**src/rtl/fetch_pkg.sv**
```systemverilog
// Shared types and constants for the instruction-fetch stage.
package fetch_pkg;

  typedef enum logic [1:0] {
    IDLE = 2'd0,
    REQ  = 2'd1,
    WAIT = 2'd2,
    HOLD = 2'd3
  } fetch_state_e;

  localparam logic [31:0] PC_RESET_DEF = 32'hbfc00000;
  localparam logic [31:0] INST_NOP     = 32'h0;

endpackage

```
**src/rtl/if_fetch_hold_buf.sv**
```systemverilog
// One-entry {pc,inst} skid buffer that parks a response while the IF/ID register is stalled.
module if_fetch_hold_buf
  import fetch_pkg::*;
#(
  parameter int ADDR_W = 32
) (
  input  logic              clk,
  input  logic              resetn,
  input  logic              i_load,
  input  logic              i_drain,
  input  logic              i_clear,
  input  logic [ADDR_W-1:0] i_pc,
  input  logic [31:0]       i_inst,
  output logic              o_valid,
  output logic [ADDR_W-1:0] o_pc,
  output logic [31:0]       o_inst
);

  logic              r_valid;
  logic [ADDR_W-1:0] r_pc;
  logic [31:0]       r_inst;

  always_ff @(posedge clk or negedge resetn) begin
    if (!resetn) begin
      r_valid <= 1'b0;
      r_pc    <= '0;
      r_inst  <= INST_NOP;
    end else if (i_clear || i_drain) begin
      r_valid <= 1'b0;
    end else if (i_load) begin
      r_valid <= 1'b1;
      r_pc    <= i_pc;
      r_inst  <= i_inst;
    end
  end

  assign o_valid = r_valid;
  assign o_pc    = r_pc;
  assign o_inst  = r_inst;

endmodule

```
**src/rtl/if_fetch_unit.sv**
```systemverilog
// Instruction-fetch stage: owns the fetch PC, runs a single-outstanding instruction bus
// and feeds the IF/ID register, dropping responses made stale by a redirect.
module if_fetch_unit
  import fetch_pkg::*;
#(
  parameter int                ADDR_W   = 32,
  parameter logic [ADDR_W-1:0] PC_RESET = ADDR_W'(PC_RESET_DEF)
) (
  input  logic              clk,
  input  logic              resetn,
  input  logic              stall_i,
  input  logic              redirect_i,
  input  logic [ADDR_W-1:0] redirect_pc,
  output logic              inst_req,
  output logic [ADDR_W-1:0] inst_addr,
  input  logic              inst_addr_ok,
  input  logic              inst_data_ok,
  input  logic [31:0]       inst_rdata,
  output logic              out_valid,
  output logic [ADDR_W-1:0] out_pc,
  output logic [31:0]       out_inst
);

  fetch_state_e      r_state;
  fetch_state_e      w_state_next;
  logic [ADDR_W-1:0] r_pc;
  logic [ADDR_W-1:0] r_req_pc;
  logic              r_discard;
  logic              r_out_valid;
  logic [ADDR_W-1:0] r_out_pc;
  logic [31:0]       r_out_inst;

  logic              w_accept;
  logic              w_resp;
  logic              w_keep;
  logic              w_slot_free;
  logic              w_deliver;
  logic              w_park;
  logic              w_drain;
  logic              w_hold_valid;
  logic [ADDR_W-1:0] w_hold_pc;
  logic [31:0]       w_hold_inst;

  assign w_accept    = (r_state == REQ) && inst_addr_ok;
  assign w_resp      = (r_state == WAIT) && inst_data_ok;
  // A response is only worth keeping if no redirect has killed it, earlier or right now.
  assign w_keep      = w_resp && !r_discard && !redirect_i;
  assign w_slot_free = !r_out_valid || !stall_i;
  assign w_deliver   = w_keep && w_slot_free;
  assign w_park      = w_keep && !w_slot_free;
  assign w_drain     = (r_state == HOLD) && !stall_i && !redirect_i;

  always_comb begin
    w_state_next = r_state;
    case (r_state)
      IDLE:    w_state_next = REQ;
      REQ:     if (inst_addr_ok) w_state_next = WAIT;
      WAIT:    if (inst_data_ok) w_state_next = w_park ? HOLD : REQ;
      HOLD:    if (redirect_i || !stall_i) w_state_next = REQ;
      default: w_state_next = IDLE;
    endcase
  end

  always_ff @(posedge clk or negedge resetn) begin
    if (!resetn) begin
      r_state   <= IDLE;
      r_pc      <= PC_RESET;
      r_req_pc  <= '0;
      r_discard <= 1'b0;
    end else begin
      r_state <= w_state_next;
      if (w_accept) r_req_pc <= r_pc;
      if (redirect_i) begin
        r_pc      <= redirect_pc;
        // Whatever is in flight after this edge belongs to the old path.
        r_discard <= w_accept || ((r_state == WAIT) && !inst_data_ok);
      end else begin
        if (w_accept) r_pc <= r_pc + ADDR_W'(4);
        if (w_resp) r_discard <= 1'b0;
      end
    end
  end

  always_ff @(posedge clk or negedge resetn) begin
    if (!resetn) begin
      r_out_valid <= 1'b0;
      r_out_pc    <= '0;
      r_out_inst  <= INST_NOP;
    end else if (redirect_i) begin
      r_out_valid <= 1'b0;
    end else if (w_deliver) begin
      r_out_valid <= 1'b1;
      r_out_pc    <= r_req_pc;
      r_out_inst  <= inst_rdata;
    end else if (w_drain) begin
      r_out_valid <= 1'b1;
      r_out_pc    <= w_hold_pc;
      r_out_inst  <= w_hold_inst;
    end else if (!stall_i) begin
      r_out_valid <= 1'b0;
    end
  end

  if_fetch_hold_buf #(
    .ADDR_W (ADDR_W)
  ) u_hold_buf (
    .clk     (clk),
    .resetn  (resetn),
    .i_load  (w_park),
    .i_drain (w_drain),
    .i_clear (redirect_i),
    .i_pc    (r_req_pc),
    .i_inst  (inst_rdata),
    .o_valid (w_hold_valid),
    .o_pc    (w_hold_pc),
    .o_inst  (w_hold_inst)
  );

  assign inst_req  = (r_state == REQ);
  assign inst_addr = r_pc;
  assign out_valid = r_out_valid;
  assign out_pc    = r_out_pc;
  assign out_inst  = r_out_inst;

  // Only meaningful in HOLD; the FSM state already encodes it.
  logic w_unused;
  assign w_unused = w_hold_valid;

endmodule

```
**config.mk**
```make
export PLATFORM = ihp-sg13g2
export DESIGN_NAME = if_fetch_unit
export DESIGN_NICKNAME = d
export VERILOG_FILES = /design/src/rtl/fetch_pkg.sv /design/src/rtl/if_fetch_hold_buf.sv /design/src/rtl/if_fetch_unit.sv
export SDC_FILE = /design/constraint.sdc
export NUM_CORES = 1
export LEC_CHECK = 0
export CAP_MARGIN = 20
export CORE_MARGIN = 20
export CORE_UTILIZATION = 40
export DETAILED_ROUTE_END_ITERATION = 7
export DONT_BUFFER_PORTS = 1
export SLEW_MARGIN = 10
export SYNTH_ARGS = -nofsm -noshare
export SYNTH_HDL_FRONTEND = slang
export SYNTH_SLANG_ARGS = --single-unit
```
**constraint.sdc**
```tcl
create_clock -name clk -period 2 [get_ports clk]
set_clock_uncertainty 0.2 [all_clocks]
set_input_delay 0.3 -clock clk [delete_from_list [all_inputs] [get_ports clk]]
set_output_delay 0.3 -clock clk [all_outputs]
set_load 0.01 [all_outputs]
```
-- Word level (Yosys, flattened, before mapping)
Cells that the tools add are included.
- $add $sub $neg: 1
- $mul: 0
- divide/modulo/power cells: 0
- magnitude comparators: 0
- eq/ne operators: 7
- shift-type cells: 0
- multiplexer cells: 17
- bitwise logic cells: 2
- reductions and logical operators: 26
- operator list (cell ; count):
    $mux W32 ; 6
    $add A32 B3 Y32 const B ; 1
    $logic_and A1 B1 Y1 ; 9
    $mux W2 ; 4
    $pmux W2 S4 ; 1
    $logic_not A1 Y1 ; 6
    $mux W1 ; 6
    $reduce_bool A2 Y1 ; 3
    $eq A2 B2 Y1 const B ; 2
    $logic_or A1 B1 Y1 ; 4
    $ne A2 B1 Y1 const B ; 2
    $ne A4 B1 Y1 const B ; 1
    $reduce_and A2 Y1 ; 2
    $reduce_and A3 Y1 ; 1
    $eq A2 B1 Y1 const B ; 1
    $logic_not A2 Y1 ; 1
    $ne A2 B2 Y1 const B ; 1
    $not A1 Y1 ; 2
- register bits after elaboration: 196
- bits in latches: 0
- memory bits (writable): 0
- memory bits (read-only): 0
- output and inout bits: 98
- word-level logic and storage cells: 62
- memories kept: 0

-- Logic depth before layout (Yosys ltp)
Gate-level depths: netlist of run 1.
- depth in word-level cells: 8
- depth in mapped cells: 9
- gate-level depth less buffers: 5

-- Cells and area by module
A second synthesis of run 1 with hierarchy kept.
- cells, all modules: 715
- area total of the unflattened synthesis: 15650.8 um^2
- modules (own cells, without submodules) (module ; instances ; cells each ; area an instance (um^2) ; seq. area each (um^2)):
    if_fetch_unit ; 1 ; 575 ; 10942.4 ; 6466.5
    if_fetch_hold_buf ; 1 ; 140 ; 4708.4 ; 3184.3

-- Worst setup path before layout of run 1
No wires, ideal clock.
- path kind: input port to flip-flop
- start point: input redirect_i
- end point: register u_hold_buf.r_pc[0] (netlist: u_hold_buf.o_pc[0])
- library setup time: 0.122 ns
- arrival: 1.123 ns
- required time: 1.678 ns
- slack: 0.555 ns
- cell stages on the path: 7
- buffers on the path: 3
- cell sequence: buf_1 > nor2_1 > nand3_1 > nor2_1 > buf_2 > buf_2 > mux2_1
- cells in the longest elaborated chain, start to end: 5
- elaborated cells between the ends (all ways): 7
- ends and longest elaborated chain (item ; RTL line ; source):
    start: declaration ; if_fetch_unit.sv:12 ; input logic redirect_i,
    $logic_not A1 Y1 ; if_fetch_unit.sv:47, if_fetch_unit.sv:51 ;
    $logic_and A1 B1 Y1 ; if_fetch_unit.sv:51 ; assign w_drain = (r_state == HOLD) && !stall_i && !redirect_i;
    $logic_or A1 B1 Y1 ; if_fetch_hold_buf.sv:28 ; end else if (i_clear || i_drain) begin
    $not A1 Y1 (no source line) ; -- ;
    $reduce_and A2 Y1 (no source line) (*) ; -- ;
    end signal: assignment ; if_fetch_hold_buf.sv:32 ; r_pc <= i_pc;
    end: declaration ; if_fetch_hold_buf.sv:20 ; logic [ADDR_W-1:0] r_pc;
Mark *: on every way between the ends. The rest lies on a longest branch, timed or not.
A chain may end at the register's enable or synchronous reset.

-- Worst setup path in the final report of run 1
- start point: register r_pc[11] (netlist: inst_addr[11])
- end point: register r_pc[19] (netlist: inst_addr[19])
- cells in the longest elaborated chain, start to end: 3
- ends and longest elaborated chain (item ; RTL line ; source):
    start: declaration ; if_fetch_unit.sv:26 ; logic [ADDR_W-1:0] r_pc;
    start signal: assignment ; if_fetch_unit.sv:74 ; r_pc <= redirect_pc;
    start signal: assignment ; if_fetch_unit.sv:78 ; if (w_accept) r_pc <= r_pc + ADDR_W'(4);
    $add A32 B3 Y32 ; if_fetch_unit.sv:78 ;
    $mux W32 ; if_fetch_unit.sv:78 ;
    $mux W32 ; if_fetch_unit.sv:73 ; if (redirect_i) begin
Every way passes these cells. The select of a mux whose other input is x is not followed.

==> metrics.txt, run 1 <==
# TYPE chip_impl_metric gauge
chip_impl_info{name="status",value="complete, but fails checks"} 1
chip_impl_info{name="violations",value="hold timing, fanout limit"} 1
chip_impl_metric{name="area_added_between_synthesis_and_finish",unit="%"} 22.99
chip_impl_info{name="worstSetupPathType",value="flip-flop to flip-flop"} 1
chip_impl_info{name="startpoint_type",value="flip-flop"} 1
chip_impl_metric{name="yosys.area_share.xor_xnor",unit="%"} 2.199
chip_impl_metric{name="die_y",unit="µm"} 234.8
chip_impl_metric{name="worst_pin_slew",unit="ps"} 304.5
chip_impl_metric{name="cp_max_fo",unit=""} 7
chip_impl_metric{name="fmax",unit="MHz"} 536.0
chip_impl_metric{name="fraction_of_final_layout_cells_with_drive_strength_greater_than_1",unit="%"} 7.221
chip_impl_metric{name="netlist_instances",unit=""} 730
chip_impl_metric{name="drt_first_pass_iters",unit=""} 4
chip_impl_metric{name="clk_path_buf_depth",unit=""} 3
chip_impl_info{name="cts_tree",value="built"} 1
chip_impl_info{name="unrepaired_setup_endpoints_after_global_routing",value="false"} 1
chip_impl_metric{name="cp_data_required_time",unit="ps"} 2050
chip_impl_metric{name="whs",unit="ps"} -117.1
chip_impl_metric{name="place.detailed.hpwl",unit="mm"} 20.39
chip_impl_metric{name="power_density",unit="nW/µm²"} 645.7
chip_impl_metric{name="via_count",unit=""} 5977
chip_impl_metric{name="timing_hold_violations_final",unit=""} 102
chip_impl_metric{name="grt_antenna_before_repair",unit=""} 0
chip_impl_metric{name="seq_total_area_yosys",unit="%"} 63.25
chip_impl_metric{name="drt_first_iter_violations",unit=""} 350
chip_impl_metric{name="antennaDiodeCount",unit=""} 0
chip_impl_metric{name="viasPerCell",unit=""} 6.539
chip_impl_metric{name="synth.mux.area_fraction",unit="%"} 10.64
chip_impl_metric{name="syn-cell-area",unit="µm²"} 15180
chip_impl_info{name="r2r-start",value="inst_addr[11]"} 1
chip_impl_metric{name="numPlacedInstances",unit=""} 744
chip_impl_metric{name="synth.avg_cell_area",unit="µm²"} 20.80
chip_impl_metric{name="global_route.usage.total",unit="%"} 7.192
chip_impl_metric{name="design.final.nets",unit=""} 982
chip_impl_metric{name="ff2ff_path_depth",unit=""} 7
chip_impl_metric{name="design.core.area",unit="µm²"} 36740
chip_impl_metric{name="total_overflow_reported_by_the_global_router",unit=""} 0
chip_impl_metric{name="wire_per_inst",unit="µm"} 33.08
chip_impl_info{name="crit-reg2reg-capture",value="inst_addr[19]"} 1
chip_impl_metric{name="fin_tns_setup",unit="ps"} 0
chip_impl_metric{name="die_area",unit="µm²"} 55140
chip_impl_metric{name="cts_max_level",unit=""} 5
chip_impl_metric{name="remaining_drc_errors",unit=""} 0
chip_impl_metric{name="maxSlewViolCount",unit=""} 0
chip_impl_metric{name="cts_buffers",unit=""} 49
chip_impl_metric{name="cts.clk_slew.worst_paths",unit="ps"} 30
chip_impl_metric{name="filler_free_cell_count_of_the_finished_design",unit=""} 914
chip_impl_metric{name="cts_num_sinks",unit=""} 196
chip_impl_metric{name="peakVddDrop",unit="mV"} 6.483
chip_impl_info{name="endpoint",value="inst_addr[19]"} 1
chip_impl_metric{name="clock_latency",unit="ps"} 380
chip_impl_metric{name="num_io_pins",unit=""} 168
chip_impl_metric{name="routed_wirelength",unit="mm"} 30.24
chip_impl_metric{name="synth_seq_cells",unit=""} 196
chip_impl_metric{name="drt.antenna.violating_nets",unit=""} 0
chip_impl_metric{name="floorplan.die.width",unit="µm"} 234.8
chip_impl_metric{name="maximum_number_of_pins_on_one_net_before_global_route_repair",unit=""} 194
chip_impl_metric{name="finalWeightedCongestion",unit=""} 0.5350
chip_impl_metric{name="period_utilization",unit="%"} 93.28
chip_impl_metric{name="ff2ff_setup_slack",unit="ps"} 130
chip_impl_metric{name="post_synth_and_or_nand_nor_area_fraction",unit="%"} 12.96
chip_impl_info{name="critical_path.startpoint",value="inst_addr[11]"} 1
chip_impl_info{name="most_frequent_cells_in_the_layout",value="dfrbpq_1, nand2_1, dlygate4sd3_1"} 1
chip_impl_metric{name="max_cap_viol_count",unit=""} 0
chip_impl_metric{name="rows",unit=""} 50
chip_impl_metric{name="synth_compound_gate_area_share",unit="%"} 7.573
chip_impl_info{name="synth_comb_area_leader",value="simple AND/OR/NAND/NOR gates"} 1
chip_impl_metric{name="start_util",unit="%"} 41.32
chip_impl_metric{name="static-leakage-power",unit="µW"} 1.285
chip_impl_metric{name="fin_crit",unit="ps"} 1866
chip_impl_metric{name="first_pass_grt_wire_length",unit="mm"} 45.54
chip_impl_metric{name="max_slew_margin",unit="%"} 87.86
chip_impl_metric{name="post_synth_num_cell_types",unit=""} 27
chip_impl_info{name="timing.hold.worst.class",value="input pin to asynchronous set/reset pin"} 1
chip_impl_metric{name="synthesis.yosys.warnings",unit=""} 1
chip_impl_info{name="mostFrequentLayoutCell",value="dfrbpq_1"} 1
chip_impl_info{name="cts_root_buffer",value="buf_8"} 1
chip_impl_metric{name="syn-num-nets",unit=""} 800
chip_impl_metric{name="cp.arrival",unit="ps"} 1920
chip_impl_metric{name="setup_viols_final",unit=""} 0
chip_impl_metric{name="via_count_of_the_first_global_routing_pass",unit=""} 6412
chip_impl_info{name="crit_path_end_kind",value="flip-flop"} 1
chip_impl_metric{name="drv_fanout",unit=""} 1
chip_impl_metric{name="port_bufs",unit=""} 0
chip_impl_metric{name="tapcell.inserted",unit=""} 0
## flip-flops by register name, summed over array words and instances, names as in the netlist
signal             cells
u_hold_buf.o_pc       32
out_valid              1
r_discard              1
r_state                2
out_inst              32
r_req_pc              32
out_pc                32
inst_addr             32
u_hold_buf.o_inst     32
## worst max-delay path, stage by stage, from the launching register on
cell and delay [ps]:
dfrbpq_1 260, and2_1 140, and4_2 250, buf_1 160, nand4_1 150, xor2_1 130, o21ai_1 80, dlygate4sd3_1 370
## per-stage QoR
step | instance area [µm²] | worst slack, ps | util, % | total power (µW)
after floorplan | 15180 | 555.4 | - | 7962
after global placement | 15260 | 244.8 | 41.52 | 8353
after detailed placement | 15260 | 202.6 | 41.52 | 8384
after CTS | 18610 | 18.92 | 50.65 | 12140
after global routing | 18670 | 13.48 | 50.82 | 12530
final | 18670 | 134.3 | 50.82 | 12060
## layer usage
| layer | GRT usage, % | part of all wire (%) | up-vias | routed length (µm) |
|---|---|---|---|---|
| Metal1 | - | - | 3064 | - |
| Metal2 | 17.14 | 51 | 2814 | 15400 |
| Metal3 | 11.93 | 46 | 99 | 14000 |
| Metal4 | 0.2624 | 2.8 | 0 | 834 |
| Metal5 | 0 | 0 | - | 0 |
## logic make-up after synthesis
group,after synthesis
XOR/XNOR,23
AO/OA/AOI/OAI,112
buffers and inverters,64
flip-flops,196
AND/OR/NAND/NOR,246
multiplexers,89
## synthesized netlist by cell type
cell type    n  area share (%)
buf_1       25             1.2
xnor2_1      7            0.67
nand2_1    170             8.1
o21ai_1     38             2.3
nand3b_1     1           0.084
a21oi_1      3            0.18
xor2_1      16             1.5
a22oi_1     68             4.9
nor3_2       1            0.11
a221oi_1     1           0.096
inv_1       12            0.43
buf_2       23             1.4
mux2_1      89              11
a21o_1       2            0.17
nor2b_1      3            0.18
and4_1       6            0.57
nor3_1       3            0.18
or4_1        1           0.096
dfrbpq_1   196              63
nor2_1      18            0.86
and2_1       8            0.48
nor4_1       1           0.072
or2_1        1           0.060
nand2b_1     6            0.36
nand4_1     14             1.0
nand3_1     13            0.78
buf_4        4            0.38
## repair_timing
action	in CTS	in global routing
resized for setup	0	2
setup buffers	0	3
endpoints found under the setup margin	0	9
hold buffers	112	0
hold endpoints to repair	104	0
## final cells by class
class                           count  area [µm²]
Inverter                           12       65.32
Timing Repair Buffer              183        2410
Fill cell                        1913       18070
Clock inverter                      4       21.77
Sequential cell                   196        9604
Clock buffer                       49        1504
Multi-Input combinational cell    470        5069
## report_power, final
part | internal (µW) | switching, µW | total, µW
Combinational | 651 | 507 | 1160
Clock | 2380 | 1180 | 3560
Sequential | 6720 | 629 | 7340
Total | 9750 | 2310 | 12100
## worst min path at each step
stage                        startpoint  depth (start not counted)  slack, ps               endpoint
after floorplan           inst_addr[28]                          1         70           r_req_pc[28]
after global placement     r_req_pc[23]                          2         90           r_req_pc[23]
after detailed placement  inst_addr[28]                          1         90           r_req_pc[28]
after CTS                       stall_i                          4         10            out_inst[6]
after global routing            stall_i                          4         30            out_inst[2]
final                            resetn                          0       -120  u_hold_buf.o_inst[26]
Note: power is estimated with default switching activity, not from simulation.
==> run 2: changes to the inputs <==
--- a/config.mk
+++ b/config.mk
@@ -7,4 +7,5 @@
 export LEC_CHECK = 0
 export CAP_MARGIN = 20
+export CORE_ASPECT_RATIO = 1.4
 export CORE_MARGIN = 20
 export CORE_UTILIZATION = 40
==> constraint.sdc (replaced) <==
create_clock -name clk -period 2 [get_ports clk]
set_clock_uncertainty 0.2 [all_clocks]
set_input_delay 0.3 -clock clk [delete_from_list [all_inputs] [get_ports clk]]
set_output_delay 0.3 -clock clk [all_outputs]
set_load 0.1 [all_outputs]
==> run 2 against run 1 <==
Effect of this change: the flow still finishes with violations (hold timing, fanout limit); critical path type unchanged; critical path depth decreased by 1; largest power group unchanged; routed wire length grew 2.1%; die area is 0.40% higher; global-route usage is 0.18 points higher; largest cell class unchanged; flip-flop and latch count did not move; hold slack worse by 14 ps; cell count rose by 0.98%; total power increased by 15%; register-to-register slack got worse by 60 ps.
==> metrics.txt, run 2 (synthesized netlist as in run 1, its figures left out) <==
# TYPE chip_impl_metric gauge
chip_impl_info{name="status",value="complete, but fails checks"} 1
chip_impl_info{name="violations",value="hold timing, fanout limit"} 1
chip_impl_metric{name="port_bufs",unit=""} 0
chip_impl_metric{name="cp.arrival",unit="ps"} 1980
chip_impl_metric{name="drt_first_pass_iters",unit=""} 4
chip_impl_metric{name="antennaDiodeCount",unit=""} 0
chip_impl_metric{name="maxSlewViolCount",unit=""} 0
chip_impl_metric{name="drv_fanout",unit=""} 1
chip_impl_metric{name="drt_first_iter_violations",unit=""} 269
chip_impl_metric{name="worst_pin_slew",unit="ps"} 601.4
chip_impl_metric{name="timing_hold_violations_final",unit=""} 196
chip_impl_metric{name="final_core_utilization",unit="%"} 50.12
chip_impl_metric{name="floorplan.die.width",unit="µm"} 204.7
chip_impl_metric{name="viasPerCell",unit=""} 6.397
chip_impl_metric{name="largest_incremental_delay_on_the_critical_path",unit="ps"} 410
chip_impl_metric{name="via_count",unit=""} 5904
chip_impl_metric{name="global_route.usage.total",unit="%"} 7.375
chip_impl_metric{name="tapcell.inserted",unit=""} 0
chip_impl_info{name="timing.hold.worst.class",value="input pin to asynchronous set/reset pin"} 1
chip_impl_metric{name="design.final.nets",unit=""} 991
chip_impl_info{name="crit_path_end_kind",value="flip-flop"} 1
chip_impl_metric{name="setup_viols_final",unit=""} 0
chip_impl_metric{name="clock_latency",unit="ps"} 370
chip_impl_metric{name="total_overflow_reported_by_the_global_router",unit=""} 0
chip_impl_metric{name="finalWeightedCongestion",unit=""} 0.5386
chip_impl_info{name="cts_tree",value="built"} 1
chip_impl_info{name="crit_path_top_delay_cell",value="buf_1"} 1
chip_impl_metric{name="start_util",unit="%"} 40.78
chip_impl_metric{name="finalPower",unit="µW"} 13850
chip_impl_metric{name="area_added_between_synthesis_and_finish",unit="%"} 22.91
chip_impl_metric{name="max_cap_viol_count",unit=""} 0
chip_impl_metric{name="max_slew_margin",unit="%"} 76.02
chip_impl_metric{name="die_y",unit="µm"} 270.5
chip_impl_metric{name="place.detailed.hpwl",unit="mm"} 20.91
chip_impl_metric{name="routed_wirelength",unit="mm"} 30.88
chip_impl_metric{name="wire_per_inst",unit="µm"} 33.46
chip_impl_metric{name="cp_max_fo",unit=""} 5
chip_impl_metric{name="design.core.area",unit="µm²"} 37230
chip_impl_metric{name="clk_path_buf_depth",unit=""} 3
chip_impl_metric{name="nFillCells",unit=""} 1980
chip_impl_metric{name="rows",unit=""} 60
chip_impl_info{name="worst_path_cell_chain",value="buf_1 -> and2_1 -> nand4_1 -> xor2_1 -> o21ai_1 -> dlygate4sd3_1"} 1
chip_impl_info{name="cts_root_buffer",value="buf_8"} 1
chip_impl_metric{name="via_count_of_the_first_global_routing_pass",unit=""} 6259
chip_impl_info{name="mostFrequentLayoutCell",value="dfrbpq_1"} 1
chip_impl_info{name="worstSetupPathType",value="flip-flop to flip-flop"} 1
chip_impl_metric{name="fin_tns_setup",unit="ps"} 0
chip_impl_metric{name="cts_max_level",unit=""} 5
chip_impl_metric{name="num_io_pins",unit=""} 168
chip_impl_metric{name="fraction_of_final_layout_cells_with_drive_strength_greater_than_1",unit="%"} 6.609
chip_impl_info{name="most_frequent_cells_in_the_layout",value="dfrbpq_1, nand2_1, dlygate4sd3_1"} 1
chip_impl_metric{name="peakVddDrop",unit="mV"} 7.579
chip_impl_metric{name="fin_crit",unit="ps"} 1924
chip_impl_metric{name="cts_num_sinks",unit=""} 196
chip_impl_metric{name="cts_buffers",unit=""} 49
chip_impl_info{name="critical-path-top-delay-family",value="buffers and inverters"} 1
chip_impl_metric{name="period_utilization",unit="%"} 96.18
chip_impl_metric{name="cts.clk_slew.worst_paths",unit="ps"} 30
chip_impl_metric{name="whs",unit="ps"} -130.7
chip_impl_metric{name="power_density",unit="nW/µm²"} 741.9
chip_impl_metric{name="grt_antenna_before_repair",unit=""} 0
chip_impl_metric{name="place_area",unit="µm²"} 15370
chip_impl_metric{name="die_area",unit="µm²"} 55360
chip_impl_metric{name="post_route_design_area",unit="µm²"} 18660
chip_impl_metric{name="cp_data_required_time",unit="ps"} 2050
chip_impl_metric{name="remaining_drc_errors",unit=""} 0
chip_impl_info{name="startpoint_type",value="flip-flop"} 1
chip_impl_metric{name="static-leakage-power",unit="µW"} 1.309
chip_impl_info{name="unrepaired_setup_endpoints_after_global_routing",value="false"} 1
chip_impl_metric{name="first_pass_grt_wire_length",unit="mm"} 46.20
chip_impl_metric{name="drt.antenna.violating_nets",unit=""} 0
chip_impl_metric{name="fmax",unit="MHz"} 519.9
chip_impl_metric{name="timing.critical_path.buf_inv",unit=""} 2
chip_impl_metric{name="maximum_number_of_pins_on_one_net_before_global_route_repair",unit=""} 197
[run 2: final cells by class]
class | instances | area, µm² | share of cell area (%)
sequential | 196 | 9602 | 51.45
clock inverter | 4 | 21.77 | 0.1167
timing repair buffer | 192 | 2395 | 12.83
inverter | 12 | 65.32 | 0.3500
multi-input combinational | 470 | 5073 | 27.19
clock buffer | 49 | 1504 | 8.060
[run 2: metal layers]
layer,wire (µm),track usage (%)
Metal5,0,0
Metal2,16690,18.77
Metal3,13890,11.52
Metal4,310,0
[run 2: metrics by stage]
stage | setup slack (ps) | instances
after global routing | 19.03 | 923
after floorplan | 206.4 | 730
after CTS | 8.834 | 917
after global placement | 150.1 | 760
final | 76.38 | 923
after detailed placement | 69.04 | 760
[run 2: path summary, 6_finish.rpt]
| path | start | endpoint | slack, ps | cells after the start |
|---|---|---|---|---|
| max | inst_addr[9] | inst_addr[12] | 80 | 6 |
| max in group asynchronous | resetn | out_pc[17] | 1620 | 0 |
| min reg2reg | r_req_pc[24] | r_req_pc[24] | 100 | 2 |
| min | resetn | out_inst[11] | -130 | 0 |
| min in group clk | stall_i | out_valid | 40 | 3 |
| max reg2reg | inst_addr[9] | inst_addr[12] | 80 | 6 |
[run 2: power breakdown]
group / switching, µW / internal [µW]
sequential: 2100 / 6710
combinational: 818 / 646
clock: 1190 / 2380
total: 4110 / 9740
[run 2: repair_timing]
| item | in CTS | in global routing |
|---|---|---|
| setup buffers | 0 | 2 |
| gates resized for setup | 0 | 5 |
| hold endpoints to repair | 100 | 0 |
| endpoints found under the setup margin | 0 | 64 |
| hold buffers | 104 | 0 |
==> run 3: changes to the inputs <==
Settings changed: CORE_UTILIZATION 40 to 30.
==> run 3 against run 2 <==
Effect of this change: sequential power rose by 0.6%; via count rose by 1.7%; cell count fell by 0.22%; total power rose by 0.53%; sequential share of layout area rose by 0.13 points; non-clock buffer count fell by 2; the flow still finishes with violations (hold timing, fanout limit); die area rose by 27%; routed wire length rose by 8.3%; highest routed layer unchanged; fmax rose by 0.12%; first-iteration DRC count rose by 29%.
==> metrics.txt, run 3 (synthesized netlist as in run 1, its figures left out) <==
# TYPE chip_impl_metric gauge
chip_impl_metric{name="cp_max_fo",unit=""} 8
chip_impl_metric{name="seqPwrFrac",unit="%"} 63.7
chip_impl_metric{name="viasPerCell",unit=""} 6.518
chip_impl_metric{name="cts_max_level",unit=""} 5
chip_impl_metric{name="routed_wirelength",unit="mm"} 33.43
chip_impl_info{name="cts_root_buffer",value="buf_8"} 1
chip_impl_metric{name="timing.critical_path.buf_inv",unit=""} 4
chip_impl_metric{name="grt_antenna_before_repair",unit=""} 0
chip_impl_metric{name="global_route.usage.total",unit="%"} 6.265
chip_impl_info{name="status",value="complete, but fails checks"} 1
chip_impl_metric{name="drv_fanout",unit=""} 1
chip_impl_metric{name="num_io_pins",unit=""} 168
chip_impl_metric{name="whs",unit="ps"} -119.7
chip_impl_metric{name="finalPower",unit="µW"} 13920
chip_impl_metric{name="maximum_number_of_pins_on_one_net_before_global_route_repair",unit=""} 197
chip_impl_info{name="unrepaired_setup_endpoints_after_global_routing",value="false"} 1
chip_impl_metric{name="netSwitchingPower",unit="µW"} 4178
chip_impl_info{name="violations",value="hold timing, fanout limit"} 1
chip_impl_metric{name="cp.arrival",unit="ps"} 1980
chip_impl_metric{name="power.switching_fraction",unit="%"} 30.02
chip_impl_metric{name="internal_power",unit="µW"} 9738
chip_impl_metric{name="via_count_of_the_first_global_routing_pass",unit=""} 6162
chip_impl_metric{name="cts_num_sinks",unit=""} 196
chip_impl_info{name="critical-path-top-delay-family",value="buffers and inverters"} 1
chip_impl_metric{name="metal2_length",unit="mm"} 18.26
chip_impl_metric{name="wire_per_inst",unit="µm"} 36.30
chip_impl_metric{name="p_clk_share",unit="%"} 25.9
chip_impl_metric{name="timing_hold_violations_final",unit=""} 198
chip_impl_info{name="cp_common_cell",value="dlygate4sd3_1"} 1
chip_impl_metric{name="power.combinational.fraction",unit="%"} 10.4
chip_impl_metric{name="total_overflow_reported_by_the_global_router",unit=""} 0
chip_impl_metric{name="port_bufs",unit=""} 0
chip_impl_info{name="worstSetupPathType",value="input pin to flip-flop"} 1
chip_impl_metric{name="static-leakage-power",unit="µW"} 2.075
chip_impl_metric{name="period_utilization",unit="%"} 96.06
chip_impl_metric{name="remaining_drc_errors",unit=""} 0
chip_impl_metric{name="antennaDiodeCount",unit=""} 0
chip_impl_metric{name="drt.antenna.violating_nets",unit=""} 0
chip_impl_metric{name="drt_first_pass_iters",unit=""} 4
chip_impl_metric{name="cts_buffers",unit=""} 49
chip_impl_metric{name="fmax",unit="MHz"} 520.5
chip_impl_info{name="crit_path_end_kind",value="flip-flop"} 1
chip_impl_metric{name="fin_crit",unit="ps"} 1921
chip_impl_info{name="mostFrequentLayoutCell",value="dfrbpq_1"} 1
chip_impl_info{name="worst_path_cell_chain",value="dlygate4sd3_1 -> nand3b_1 -> nor3_2 -> buf_4 -> buf_1 -> and4_1 -> nor2_1 -> a22oi_1 -> dlygate4sd3_1"} 1
chip_impl_metric{name="place.detailed.hpwl",unit="mm"} 22.69
chip_impl_metric{name="maxSlewViolCount",unit=""} 0
chip_impl_metric{name="largest_incremental_delay_on_the_critical_path",unit="ps"} 410
chip_impl_metric{name="die_area",unit="µm²"} 70460
chip_impl_metric{name="setup_viols_final",unit=""} 0
chip_impl_metric{name="drt_first_iter_violations",unit=""} 347
chip_impl_metric{name="design.core.area",unit="µm²"} 49450
chip_impl_metric{name="cts.clk_slew.worst_paths",unit="ps"} 30
chip_impl_metric{name="via_count",unit=""} 6003
chip_impl_metric{name="finalWeightedCongestion",unit=""} 0.5276
chip_impl_metric{name="first_pass_grt_wire_length",unit="mm"} 48.80
chip_impl_info{name="startpoint_type",value="input pin"} 1
chip_impl_metric{name="die_y",unit="µm"} 306.2
chip_impl_metric{name="tapcell.inserted",unit=""} 0
chip_impl_metric{name="max_slew_margin",unit="%"} 76.77
chip_impl_metric{name="fin_tns_setup",unit="ps"} 0
chip_impl_metric{name="peakVddDrop",unit="mV"} 9.264
chip_impl_metric{name="clock_latency",unit="ps"} 380
chip_impl_metric{name="clk_path_buf_depth",unit=""} 3
chip_impl_metric{name="metal3_length",unit="mm"} 14.34
chip_impl_metric{name="metal4_wire_len",unit="µm"} 836
chip_impl_info{name="crit_path_top_delay_cell",value="dlygate4sd3_1"} 1
chip_impl_metric{name="max_cap_viol_count",unit=""} 0
chip_impl_metric{name="power_density",unit="nW/µm²"} 747.7
chip_impl_metric{name="cp_data_required_time",unit="ps"} 2060
chip_impl_metric{name="design.final.nets",unit=""} 989
chip_impl_info{name="cts_tree",value="built"} 1
chip_impl_metric{name="worst_pin_slew",unit="ps"} 582.6
chip_impl_metric{name="area_added_between_synthesis_and_finish",unit="%"} 22.60
chip_impl_metric{name="rows",unit=""} 69
chip_impl_metric{name="floorplan.die.width",unit="µm"} 230.1
chip_impl_metric{name="start_util",unit="%"} 30.70
chip_impl_metric{name="fraction_of_final_layout_cells_with_drive_strength_greater_than_1",unit="%"} 6.080
chip_impl_info{name="timing.hold.worst.class",value="input pin to asynchronous set/reset pin"} 1
chip_impl_info{name="most_frequent_cells_in_the_layout",value="dfrbpq_1, nand2_1, dlygate4sd3_1"} 1
## run 3: changes by cell type in the layout (fill, tap and decap cells not counted), sizes merged
cell | previous run | this run
dlygate4sd2 | 1 | 0
buf | 137 | 134
dlygate4sd3 | 103 | 105
## run 3: worst register-to-register path, delay by kind of cell, from the launching register on
family,cells,stage delay (ps)
compound gates,1,70
flops,1,180
simple gates,4,630
buf+inv,3,670
## run 3: what timing repair did
item                       in CTS  in global routing
setup buffers                   0                  1
hold endpoints to repair      101                  0
setup endpoints to repair       0                  5
resized for setup               0                  2
hold buffers                  105                  0
## run 3: path summary, 6_finish.rpt
path,from,to,slack [ps],cells after the start
max in group asynchronous,resetn,inst_addr[6],1590,0
hold / removal,resetn,out_pc[24],-120,0
min in group clk,redirect_i,inst_addr[24],-20,2
hold reg to reg,inst_addr[31],r_req_pc[31],90,1
setup / recovery,inst_addr_ok,inst_addr[23],80,9
setup reg to reg,inst_addr[9],inst_addr[23],130,8
## run 3: cell type report
type,instances,area (µm²)
clock buffer,49,1504
clock inverter,4,21.77
fill,2954,30840
inverter,12,65.32
multi-input combinational,470,5068
sequential,196,9602
timing repair buffer,190,2353
## run 3: power by group through the flow
| stage | registers [µW] | clock network [µW] | logic, µW |
|---|---|---|---|
| after floorplan | 8850 | 0 | 907 |
| after global placement | 8940 | 0 | 1250 |
| after detailed placement | 8950 | 0 | 1280 |
| after CTS | 8910 | 3660 | 1450 |
| after global routing | 8980 | 3840 | 1590 |
| final | 8860 | 3600 | 1450 |
## run 3: stage by stage
| stage | hold slack (ps) | instance area, µm² | utilization (%) | instances | worst slack (ps) |
|---|---|---|---|---|---|
| 2_1_floorplan | 67.44 | 15180 | - | 730 | 206.4 |
| 3_3_place_gp | 86.76 | 15340 | 31.01 | 759 | 189.6 |
| 3_5_place_dp | 89.39 | 15340 | 31.01 | 759 | 154.2 |
| 4_1_cts | 8.390 | 18580 | 37.57 | 917 | 37.64 |
| 5_1_grt | 22.24 | 18610 | 37.64 | 921 | 6.831 |
| 6_report | -119.7 | 18610 | 37.64 | 921 | 78.74 |
## run 3: routing by layer
layer	part of all wire, %	track usage (%)
Metal3	43	9.573
Metal4	2.5	0.09166
Metal2	55	15.99
Metal5	0	0
